--- config.mk ---
export PLATFORM = asap7
export DESIGN_NAME = noise_gate
export DESIGN_NICKNAME = d
export VERILOG_FILES = /design/src/rtl/noise_gate_pkg.sv /design/src/rtl/noise_gate_gain_apply.sv /design/src/rtl/noise_gate.sv
export SDC_FILE = /design/constraint.sdc
export NUM_CORES = 2
export LEC_CHECK = 0
export ABC_CLOCK_PERIOD_IN_PS = 680
export BUFFER_PORTS_ARGS = -buffer_cell BUFx2_ASAP7_75t_R
export CORE_UTILIZATION = 60
export CORNER = BC
export CTS_CLUSTER_DIAMETER = 30
export DETAILED_ROUTE_END_ITERATION = 16
export PLACE_DENSITY = 0.8
export SETUP_SLACK_MARGIN = 2.0
export SKIP_LAST_GASP = 1
export SLEW_MARGIN = 20
export SYNTH_ARGS = -nofsm -noshare
export SYNTH_HDL_FRONTEND = slang
export SYNTH_SLANG_ARGS = --single-unit
--- constraint.sdc ---
# times in ps, capacitances in fF
create_clock -name clock -period 680 [get_ports clock]
set_input_delay 136 -clock clock [delete_from_list [all_inputs] [get_ports clock]]
set_output_delay 136 -clock clock [all_outputs]
set_load 10 [all_outputs]
--- src/rtl/noise_gate_pkg.sv ---
// noise_gate_pkg: shared types, constants and helpers for the noise gate.
//   gate_state_t : linked-stereo gate state (CLOSED, ATTACK, OPEN, HOLD, RELEASE)
//   GAIN_W       : width of the unsigned Q1.8 gain (256 = unity)
//   GAIN_UNITY   : unity gain
//   SAMPLE_W     : audio sample width
//   sample_t     : signed two's complement audio sample
//   abs_sat()    : magnitude with -2^31 saturating to 2^31-1
package noise_gate_pkg;

    localparam int unsigned GAIN_W = 9;
    localparam logic [GAIN_W-1:0] GAIN_UNITY = 9'd256;

    localparam int unsigned SAMPLE_W = 32;
    typedef logic signed [SAMPLE_W-1:0] sample_t;

    typedef enum logic [2:0] {
        CLOSED,
        ATTACK,
        OPEN,
        HOLD,
        RELEASE
    } gate_state_t;

    // The most negative sample has no positive counterpart; clamp it to the
    // largest positive value so it still compares as a very loud sample.
    function automatic logic [SAMPLE_W-1:0] abs_sat(input sample_t x);
        logic [SAMPLE_W-1:0] neg;
        neg = -x;
        if (!x[SAMPLE_W-1]) begin
            abs_sat = x;
        end else if (neg[SAMPLE_W-1]) begin
            abs_sat = {1'b0, {(SAMPLE_W-1){1'b1}}};
        end else begin
            abs_sat = neg;
        end
    endfunction

endpackage

--- src/rtl/noise_gate_gain_apply.sv ---
// audio_gain_apply: combinational gain stage for one audio channel.
//   i_sample : signed input sample
//   i_gain   : unsigned Q1.8 gain, 256 = unity
//   o_sample : (i_sample * i_gain) >>> 8, low SAMPLE_W bits
// Unity gain passes the sample bit-exact; the shift truncates toward -inf.
module audio_gain_apply
    import noise_gate_pkg::*;
(
    input  sample_t           i_sample,
    input  logic [GAIN_W-1:0] i_gain,
    output sample_t           o_sample
);

    localparam int unsigned PROD_W = SAMPLE_W + GAIN_W;

    logic signed [PROD_W-1:0] w_product;

    // Gain is zero-extended so it is treated as a positive signed operand.
    assign w_product = $signed(PROD_W'(i_sample)) * $signed(PROD_W'({1'b0, i_gain}));
    assign o_sample  = sample_t'(w_product >>> 8);

endmodule

--- src/rtl/noise_gate.sv ---
// noise_gate: stereo downward expander / noise gate with linked-stereo
// attack/hold/release control driving one gain shared by both channels.
//
// Ports:
//   clock     : system clock
//   reset     : asynchronous, active-high reset
//   in_valid  : strobe marking one new stereo sample
//   inleft    : left sample, signed
//   inright   : right sample, signed
//   out_valid : in_valid delayed by one clock
//   outleft   : gated left sample, signed (held between strobes)
//   outright  : gated right sample, signed (held between strobes)
//   gain      : current gain, unsigned Q1.8, 256 = unity
//   gate_open : high in every state except CLOSED
//
// Build option:
//   NOISE_GATE_HYST_EN : when defined, the close threshold is
//   THRESHOLD-HYSTERESIS (clamped at 0); samples in the dead band between the
//   two thresholds are neither hot nor quiet. Undefined: both thresholds equal.
module noise_gate
    import noise_gate_pkg::*;
#(
    parameter logic [31:0] THRESHOLD    = 32'h0100_0000,
    parameter int unsigned HOLD_SAMPLES = 480,
    parameter int unsigned ATTACK_STEP  = 32,
    parameter int unsigned RELEASE_STEP = 1,
    parameter int unsigned GAIN_FLOOR   = 0,
    parameter logic [31:0] HYSTERESIS   = 32'h0080_0000
) (
    input  logic                clock,
    input  logic                reset,
    input  logic                in_valid,
    input  logic [31:0]         inleft,
    input  logic [31:0]         inright,
    output logic                out_valid,
    output logic [31:0]         outleft,
    output logic [31:0]         outright,
    output logic [GAIN_W-1:0]   gain,
    output logic                gate_open
);

    // Gain arithmetic runs one bit wider than the gain so sums cannot wrap.
    localparam logic [GAIN_W:0] ATK_STEP  = (GAIN_W + 1)'(ATTACK_STEP);
    localparam logic [GAIN_W:0] REL_STEP  = (GAIN_W + 1)'(RELEASE_STEP);
    localparam logic [GAIN_W:0] FLOOR     = (GAIN_W + 1)'(GAIN_FLOOR);
    localparam logic [GAIN_W:0] UNITY     = {1'b0, GAIN_UNITY};
    localparam logic [15:0]     HOLD_INIT = 16'(HOLD_SAMPLES - 1);

`ifdef NOISE_GATE_HYST_EN
    localparam logic [31:0] CLOSE_THR = (THRESHOLD > HYSTERESIS) ?
                                        (THRESHOLD - HYSTERESIS) : 32'd0;
`else
    localparam logic [31:0] CLOSE_THR = THRESHOLD;
    logic w_unused_hyst;
    assign w_unused_hyst = ^HYSTERESIS;
`endif

    gate_state_t       r_state;
    gate_state_t       w_state_d;
    logic [GAIN_W-1:0] r_gain;
    logic [GAIN_W-1:0] w_gain_d;
    logic [15:0]       r_hold_cnt;
    logic [15:0]       w_hold_cnt_d;
    logic              r_out_valid;
    sample_t           r_outleft;
    sample_t           r_outright;

    logic [31:0]       w_mag_left;
    logic [31:0]       w_mag_right;
    logic              w_hot;
    logic              w_quiet;
    logic [GAIN_W:0]   w_sum_up;
    logic [GAIN_W:0]   w_gain_up;
    logic [GAIN_W:0]   w_gain_dn;
    sample_t           w_mult_left;
    sample_t           w_mult_right;

    // ------------------------------------------------------------------
    // Level detection (either channel opens, both must be quiet to close)
    // ------------------------------------------------------------------
    assign w_mag_left  = abs_sat(inleft);
    assign w_mag_right = abs_sat(inright);
    assign w_hot       = (w_mag_left >= THRESHOLD) || (w_mag_right >= THRESHOLD);
    assign w_quiet     = (w_mag_left < CLOSE_THR) && (w_mag_right < CLOSE_THR);

    // ------------------------------------------------------------------
    // Gain ramps, saturating at unity and at the floor
    // ------------------------------------------------------------------
    assign w_sum_up  = {1'b0, r_gain} + ATK_STEP;
    assign w_gain_up = (w_sum_up > UNITY) ? UNITY : w_sum_up;
    assign w_gain_dn = ({1'b0, r_gain} >= (FLOOR + REL_STEP)) ?
                       ({1'b0, r_gain} - REL_STEP) : FLOOR;

    // ------------------------------------------------------------------
    // Gain application uses the gain from before this sample's update
    // ------------------------------------------------------------------
    audio_gain_apply u_gain_left (
        .i_sample (sample_t'(inleft)),
        .i_gain   (r_gain),
        .o_sample (w_mult_left)
    );

    audio_gain_apply u_gain_right (
        .i_sample (sample_t'(inright)),
        .i_gain   (r_gain),
        .o_sample (w_mult_right)
    );

    // ------------------------------------------------------------------
    // Gate state machine: next state, gain and hold counter
    // ------------------------------------------------------------------
    always_comb begin
        w_state_d    = r_state;
        w_gain_d     = r_gain;
        w_hold_cnt_d = r_hold_cnt;

        if (in_valid) begin
            unique case (r_state)
                CLOSED: begin
                    w_gain_d = FLOOR[GAIN_W-1:0];
                    // The opening sample already takes the first attack step.
                    if (w_hot) begin
                        w_gain_d  = w_gain_up[GAIN_W-1:0];
                        w_state_d = (w_gain_up == UNITY) ? OPEN : ATTACK;
                    end
                end
                ATTACK: begin
                    w_gain_d = w_gain_up[GAIN_W-1:0];
                    if (w_quiet && (w_gain_up != UNITY)) begin
                        w_state_d = RELEASE;
                    end else if (w_gain_up == UNITY) begin
                        w_state_d = OPEN;
                    end
                end
                OPEN: begin
                    w_gain_d = GAIN_UNITY;
                    if (w_quiet) begin
                        w_state_d    = HOLD;
                        w_hold_cnt_d = HOLD_INIT;
                    end
                end
                HOLD: begin
                    w_gain_d = GAIN_UNITY;
                    if (w_hot) begin
                        w_state_d    = OPEN;
                        w_hold_cnt_d = '0;
                    end else if (w_quiet) begin
                        if (r_hold_cnt == '0) begin
                            w_state_d = RELEASE;
                        end else begin
                            w_hold_cnt_d = r_hold_cnt - 16'd1;
                        end
                    end
                end
                RELEASE: begin
                    // A dead-band sample keeps ramping down; only hot reverses.
                    if (w_hot) begin
                        w_state_d = ATTACK;
                    end else begin
                        w_gain_d = w_gain_dn[GAIN_W-1:0];
                        if (w_gain_dn == FLOOR) begin
                            w_state_d = CLOSED;
                        end
                    end
                end
                default: begin
                    w_state_d    = CLOSED;
                    w_gain_d     = FLOOR[GAIN_W-1:0];
                    w_hold_cnt_d = '0;
                end
            endcase
        end
    end

    always_ff @(posedge clock or posedge reset) begin
        if (reset) begin
            r_state     <= CLOSED;
            r_gain      <= FLOOR[GAIN_W-1:0];
            r_hold_cnt  <= '0;
            r_out_valid <= 1'b0;
            r_outleft   <= '0;
            r_outright  <= '0;
        end else begin
            r_state     <= w_state_d;
            r_gain      <= w_gain_d;
            r_hold_cnt  <= w_hold_cnt_d;
            r_out_valid <= in_valid;
            if (in_valid) begin
                r_outleft  <= w_mult_left;
                r_outright <= w_mult_right;
            end
        end
    end

    assign out_valid = r_out_valid;
    assign outleft   = r_outleft;
    assign outright  = r_outright;
    assign gain      = r_gain;
    assign gate_open = (r_state != CLOSED);

endmodule

Yosys cells after proc, flatten, opt, wreduce, memory -nomap -nowiden
Cells that the tools add are included.
{"block": "word_totals", "register_bits": 93, "latchBits": 0, "ram_bits": 0, "mem_bits_ro": 0, "input_bits": 67, "elab_cells": 71, "memories": 0}
{"block": "op_classes", "add_sub_neg": 5, "n_mul": 2, "n_div": 0, "n_lt_le_gt_ge": 6, "n_eq_ne": 14, "shift": 0, "mux": 25, "n_bitwise": 1, "n_reduce_logical": 12}
{"cell": "$mux W31", "count": 4}
{"cell": "$mul A32 B10 Y40", "count": 2}
{"cell": "$ge A32 B25 Y1 const B", "count": 2}
{"cell": "$lt A32 B25 Y1 const B", "count": 2}
{"cell": "$mux W16", "count": 4}
{"cell": "$neg A32 Y32", "count": 2}
{"cell": "$pmux W16 S3", "count": 1}
{"cell": "$pmux W9 S4", "count": 1}
{"cell": "$mux W3", "count": 9}
{"cell": "$mux W10", "count": 2}
{"cell": "$mux W9", "count": 2}
{"cell": "$logic_not A16 Y1", "count": 1}
{"cell": "$sub A16 B1 Y16 const B", "count": 1}
{"cell": "$ne A3 B3 Y1 const B", "count": 5}
{"cell": "$pmux W3 S5", "count": 1}
{"cell": "$add A9 B6 Y10 const B", "count": 1}
{"cell": "$eq A10 B9 Y1 const B", "count": 1}
{"cell": "$gt A10 B9 Y1 const B", "count": 1}
{"cell": "$logic_not A10 Y1", "count": 1}
{"cell": "$ne A10 B9 Y1 const B", "count": 1}
{"cell": "$sub A9 B1 Y10 const B", "count": 1}
{"cell": "$ge A9 B1 Y1 const B", "count": 1}
{"cell": "$reduce_and A7 Y1", "count": 1}
{"cell": "$eq A3 B2 Y1 const B", "count": 2}
{"cell": "13 further kinds", "count": 16}

Longest topological paths before layout
{"block": "depth", "ltp_word": 8, "ltp_mapped": 25, "mapped_depth_nobuf": 21}

Modules after synthesis
Synthesis repeated with hierarchy kept, for this count alone.
{"block": "hier_totals", "hier_cells": 3341, "hier_area_um2": 364.281}
{"mod": "audio_gain_apply at u_gain_right", "instances": 1, "cells_per_inst": 1380, "area_per_inst_um2": 142.942, "seq_area_each_um2": 0.000}
{"mod": "audio_gain_apply at u_gain_left", "instances": 1, "cells_per_inst": 1370, "area_per_inst_um2": 142.432, "seq_area_each_um2": 0.000}
{"mod": "noise_gate", "instances": 1, "cells_per_inst": 591, "area_per_inst_um2": 78.907, "seq_area_each_um2": 35.254}

Worst setup path after synthesis
No wires, ideal clock.
{"block": "synth_path", "path_type": "in2reg", "startpoint": "in inright[28]", "endpoint": "reg r_outright[27] (netlist: outright[27])", "t_arrival_ps": 636.0, "required_ps": 665.3, "setup_slack_ps": 29.4, "cell_stages": 22, "path_buffers": 2, "path_cell_list": "BUFx2 BUFx2 AND2x2 FAx1 INVx1 FAx1 INVx1 FAx1 INVx1 FAx1 INVx1 FAx1 XOR2x2 AND2x2 INVx1 OA21x2 MAJx2 AO21x1 OA211x2 AND2x2 XNOR2x2 OA21x2"}
{"block": "synth_between", "elab_chain_len": 1}
{"element": "from (decl)", "line_no": "noise_gate.sv:34", "text": "input logic [31:0] inright,"}
{"element": "$mul A32 B10 Y40", "line_no": "noise_gate_gain_apply.sv:19", "text": "assign w_product = $signed(PROD_W'(i_sample)) * $signed(PROD_W'({1'b0, i_gain}));"}
{"element": "to (signal assigned)", "line_no": "noise_gate.sv:190", "text": "r_outright <= w_mult_right;"}
{"element": "to (decl)", "line_no": "noise_gate.sv:66", "text": "sample_t r_outright;"}
No other way between the ends.
A chain may end at the register's enable or synchronous reset.

Worst setup path in the final report
{"block": "layout_path", "startpoint": "in inright[10]", "endpoint": "reg r_outright[22] (netlist: outright[22])"}
Same word-level chain as after synthesis.

==> flow_metrics.env <==
export IMPL_combPwrFrac_pct=82.2
export IMPL_die_area_um2=703
export IMPL_worstPathArrival_ps=656
export IMPL_first_pass_iters=6
export IMPL_multiInputGateArea_um2=275
export IMPL_fin_tns_setup_ps=0
export IMPL_fin_util_pct=62.9
export IMPL_slew_headroom_pct=35.0
export IMPL_core_area_um2=594
export IMPL_setup_viol=0
export IMPL_fillers=3243
export IMPL_leakage_uw=0.284
export IMPL_nNetsFinal=3909
export IMPL_dp_hpwl_mm=5.95
export IMPL_numPortBuffers=141
export IMPL_worstSetupEndpointType="flop"
export IMPL_drtIter0Drc=636
export IMPL_max_slew_worst_pin_slew_ps=208
export IMPL_die_width_um=26.5
export IMPL_clock_latency_ps=47
export IMPL_vias=25600
export IMPL_seqPwrFrac_pct=12.5
export IMPL_whs_path_depth=1
export IMPL_grt_start_max_net_pins=92
export IMPL_r2r_cells=21
export IMPL_hold_path_class="reg -> reg"
export IMPL_hold_end="r_hold_cnt[3]"
export IMPL_hold_ws_ps=39.8
export IMPL_required_ps=712
export IMPL_crit_fanout=12
export IMPL_cpLargestDelayFamily="adder cells"
export IMPL_worstPathCellList="BUFx2, AND2x2, FAx1, INVx1, FAx1, INVx1, FAx1, INVx1, FAx1, INVx1, FAx1, XOR2x2, NAND2x1, OR3x1, AO221x1, AO32x1, OA21x2, OA21x2, XNOR2x2, OA21x2"
export IMPL_rows=90
export IMPL_die_h_um=26.5
export IMPL_status="completed"
export IMPL_fmax_ghz=1.60
export IMPL_htreeDepth=3
export IMPL_min_period_ps=624
export IMPL_power_density_mw_per_mm2=8400
export IMPL_place_congestion=0.619
export IMPL_synthTopCellsByArea="FAx1 (24%), AND2x2 (13%), INVx1 (10%)"
export IMPL_hp_start="r_hold_cnt[3]"
export IMPL_seq_area_frac_synth_pct=9.78
export IMPL_ant_nets=0
export IMPL_sw_frac_of_total_pct=53.7
export IMPL_rsz0062_at_grt="no"
export IMPL_cts_num_sinks=93
export IMPL_postCtsHoldBufs=0
export IMPL_p_int_uw=1450
export IMPL_postSynth_asyncResetShare_pct=100
export IMPL_path_clk_slew_ps=15
export IMPL_placement_cell_area_um2=371
export IMPL_grt_pass1_vias=24100
export IMPL_fin_area_um2=374
export IMPL_clockPowerShare_pct=5.3
export IMPL_netlist_instances=3300
export IMPL_io_pins=142
export IMPL_yosysTopAreaCellShare_pct=24.2
export IMPL_synth_largest_area_cell="FAx1"
export IMPL_grt_pass1_wl_mm=12.1
export IMPL_clockBufferDepth=2
export IMPL_final_common_cell="INVx1"
export IMPL_r2r_start="gain[4]"
export IMPL_diodes=0
export IMPL_yosysUniqueCellTypes=46
export IMPL_hold_viol=0
export IMPL_synth_cell_area_um2=360
export IMPL_crit_path_frequent_cell="FAx1"
export IMPL_overflow=0
export IMPL_synth_main_ff_cell="DFFASRHQNx1"
export IMPL_ys_warn_count=1
export IMPL_cts_resized_gates=0
export IMPL_cts_tree="built"
export IMPL_vdd_drop_max_uv=2490
export IMPL_numCtsBuffers=9
export IMPL_maxCapViolations=0
export IMPL_viasPerCell=7.11
export IMPL_worstSetupPathType="in -> reg"
export IMPL_reg2reg_to="outright[22]"
export IMPL_worstSetupStartpointType="input pin"
export IMPL_root_buffer="BUFx8"
export IMPL_drive_above_1_share_pct=40.6
export IMPL_crit_path_max_incr_delay_ps=70
export IMPL_synth_area_per_cell_um2=0.109
export IMPL_slew_violations=0
export IMPL_seqCellArea_um2=35.3
export IMPL_crit_buf_inv=5
export IMPL_fin_worst_skew_ps=4.14
export IMPL_grtUsageTotal_pct=13.2
export IMPL_drc=0
export IMPL_final_cell_mix="INVx1 (835), AND2x2 (536), FAx1 (427)"
export IMPL_area_growth_pct=3.82
export IMPL_r2r_setup_slack_ps=56
export IMPL_wl_per_cell_um=2.06
export IMPL_switchingPower_uw=1690
export IMPL_start_util_pct=60.6
export IMPL_cts_setup_buffers=0
export IMPL_cpMaxStageDelayCell="FAx1"
export IMPL_synth_seq_cells=93
export IMPL_finalCritPeriodShare_pct=91.7
export IMPL_routed_wl_mm=7.41
## power groups by stage
stage | Combinational (uW) | Sequential (uW) | Clock (uW)
6_report | 2580 | 393 | 166
3_5_place_dp | 2580 | 399 | 0
4_1_cts | 2590 | 394 | 169
5_1_grt | 2690 | 399 | 177
3_3_place_gp | 2570 | 398 | 0
2_1_floorplan | 2330 | 381 | 0
## layer usage
layer | GRT usage [%] | routed length, um | share of wire [%]
M5 | 2.22 | 163 | 2.2
M3 | 25.8 | 3530 | 48
M4 | 4.47 | 1200 | 16
M2 | 32.1 | 2500 | 34
M6 | 0 | 6 | 0.081
M7 | 0 | 0 | 0
## how the worst max path moves through the flow
stage / start / end / slack, ps / cells after the start
after CTS: gain[4] / outright[22] / 59 / 21
after floorplan: inright[28] / outright[27] / 29 / 22
after detailed placement: inright[8] / outright[22] / 12 / 20
after global routing: gain[4] / outright[26] / 37 / 21
final: inright[10] / outright[22] / 56 / 20
after global placement: inright[8] / outright[26] / 24 / 20
## through the flow
step                std cells  total power, uW  worst slack, ps
floorplan                3392             2710             29.4
global placement         3584             2960             23.7
detailed placement       3584             2980             12.0
CTS                      3600             3150             59.1
global route             3600             3270             37.4
finish                   3600             3140             56.3
## Yosys cell counts (2+ instances only)
master and number:
AND2x2 536, AND2x4 2, AND3x1 104, AND4x1 17
AND5x1 3, AO211x2 6, AO21x1 56, AO221x1 4
AO22x1 4, AO32x1 9, AOI211x1 6, AOI21x1 18
AOI221x1 3, AOI22x1 2, BUFx2 173, BUFx6f 2
DFFASRHQNx1 93, FAx1 427, INVx1 839, MAJx2 97
NAND2x1 205, NAND3x1 6, NOR2x1 39, OA211x2 29
OA21x2 154, OA222x2 2, OA22x2 8, OA31x2 11
OAI21x1 34, OAI22x1 6, OR2x2 81, OR3x1 40
OR4x1 23, OR5x1 4, XNOR2x2 170, XOR2x2 77
## sequential cells by signal, indices dropped and copies added, names as in the netlist
register / cells
outleft: 32
outright: 32
r_hold_cnt: 16
gain: 9
r_state: 3
out_valid: 1
## worst reg2reg max path: cells and delay by family, from the launching register on
family          cells  stage delay [ps]
compound gates      5              123
xor+xnor            2               62
fa+ha+maj           5              193
buf+inv             6              104
flops               1               61
simple gates        3               69
## cell type report
type	count	share of cell area [%]
Tie cell	93	1.09
Clock inverter	6	0.335
Sequential cell	93	9.42
Multi-Input combinational cell	2189	73.5
Clock buffer	10	0.468
Tap cell	180	1.40
Inverter	839	9.82
Timing Repair Buffer	190	3.96
## cells by family (layout without fill, tap and decap cells)
| logic type | after synthesis | in the layout | share of synthesized area, % |
|---|---|---|---|
| buf+inv | 1017 | 1045 | 13.9 |
| xor+xnor | 247 | 247 | 11.0 |
| fa+ha+maj | 524 | 524 | 27.7 |
| other cells | 1 | 93 | 0.0121 |
| compound gates | 354 | 354 | 11.3 |
| flops | 93 | 93 | 9.78 |
| simple gates | 1064 | 1064 | 26.3 |
Power figures use the tool's default switching activity.
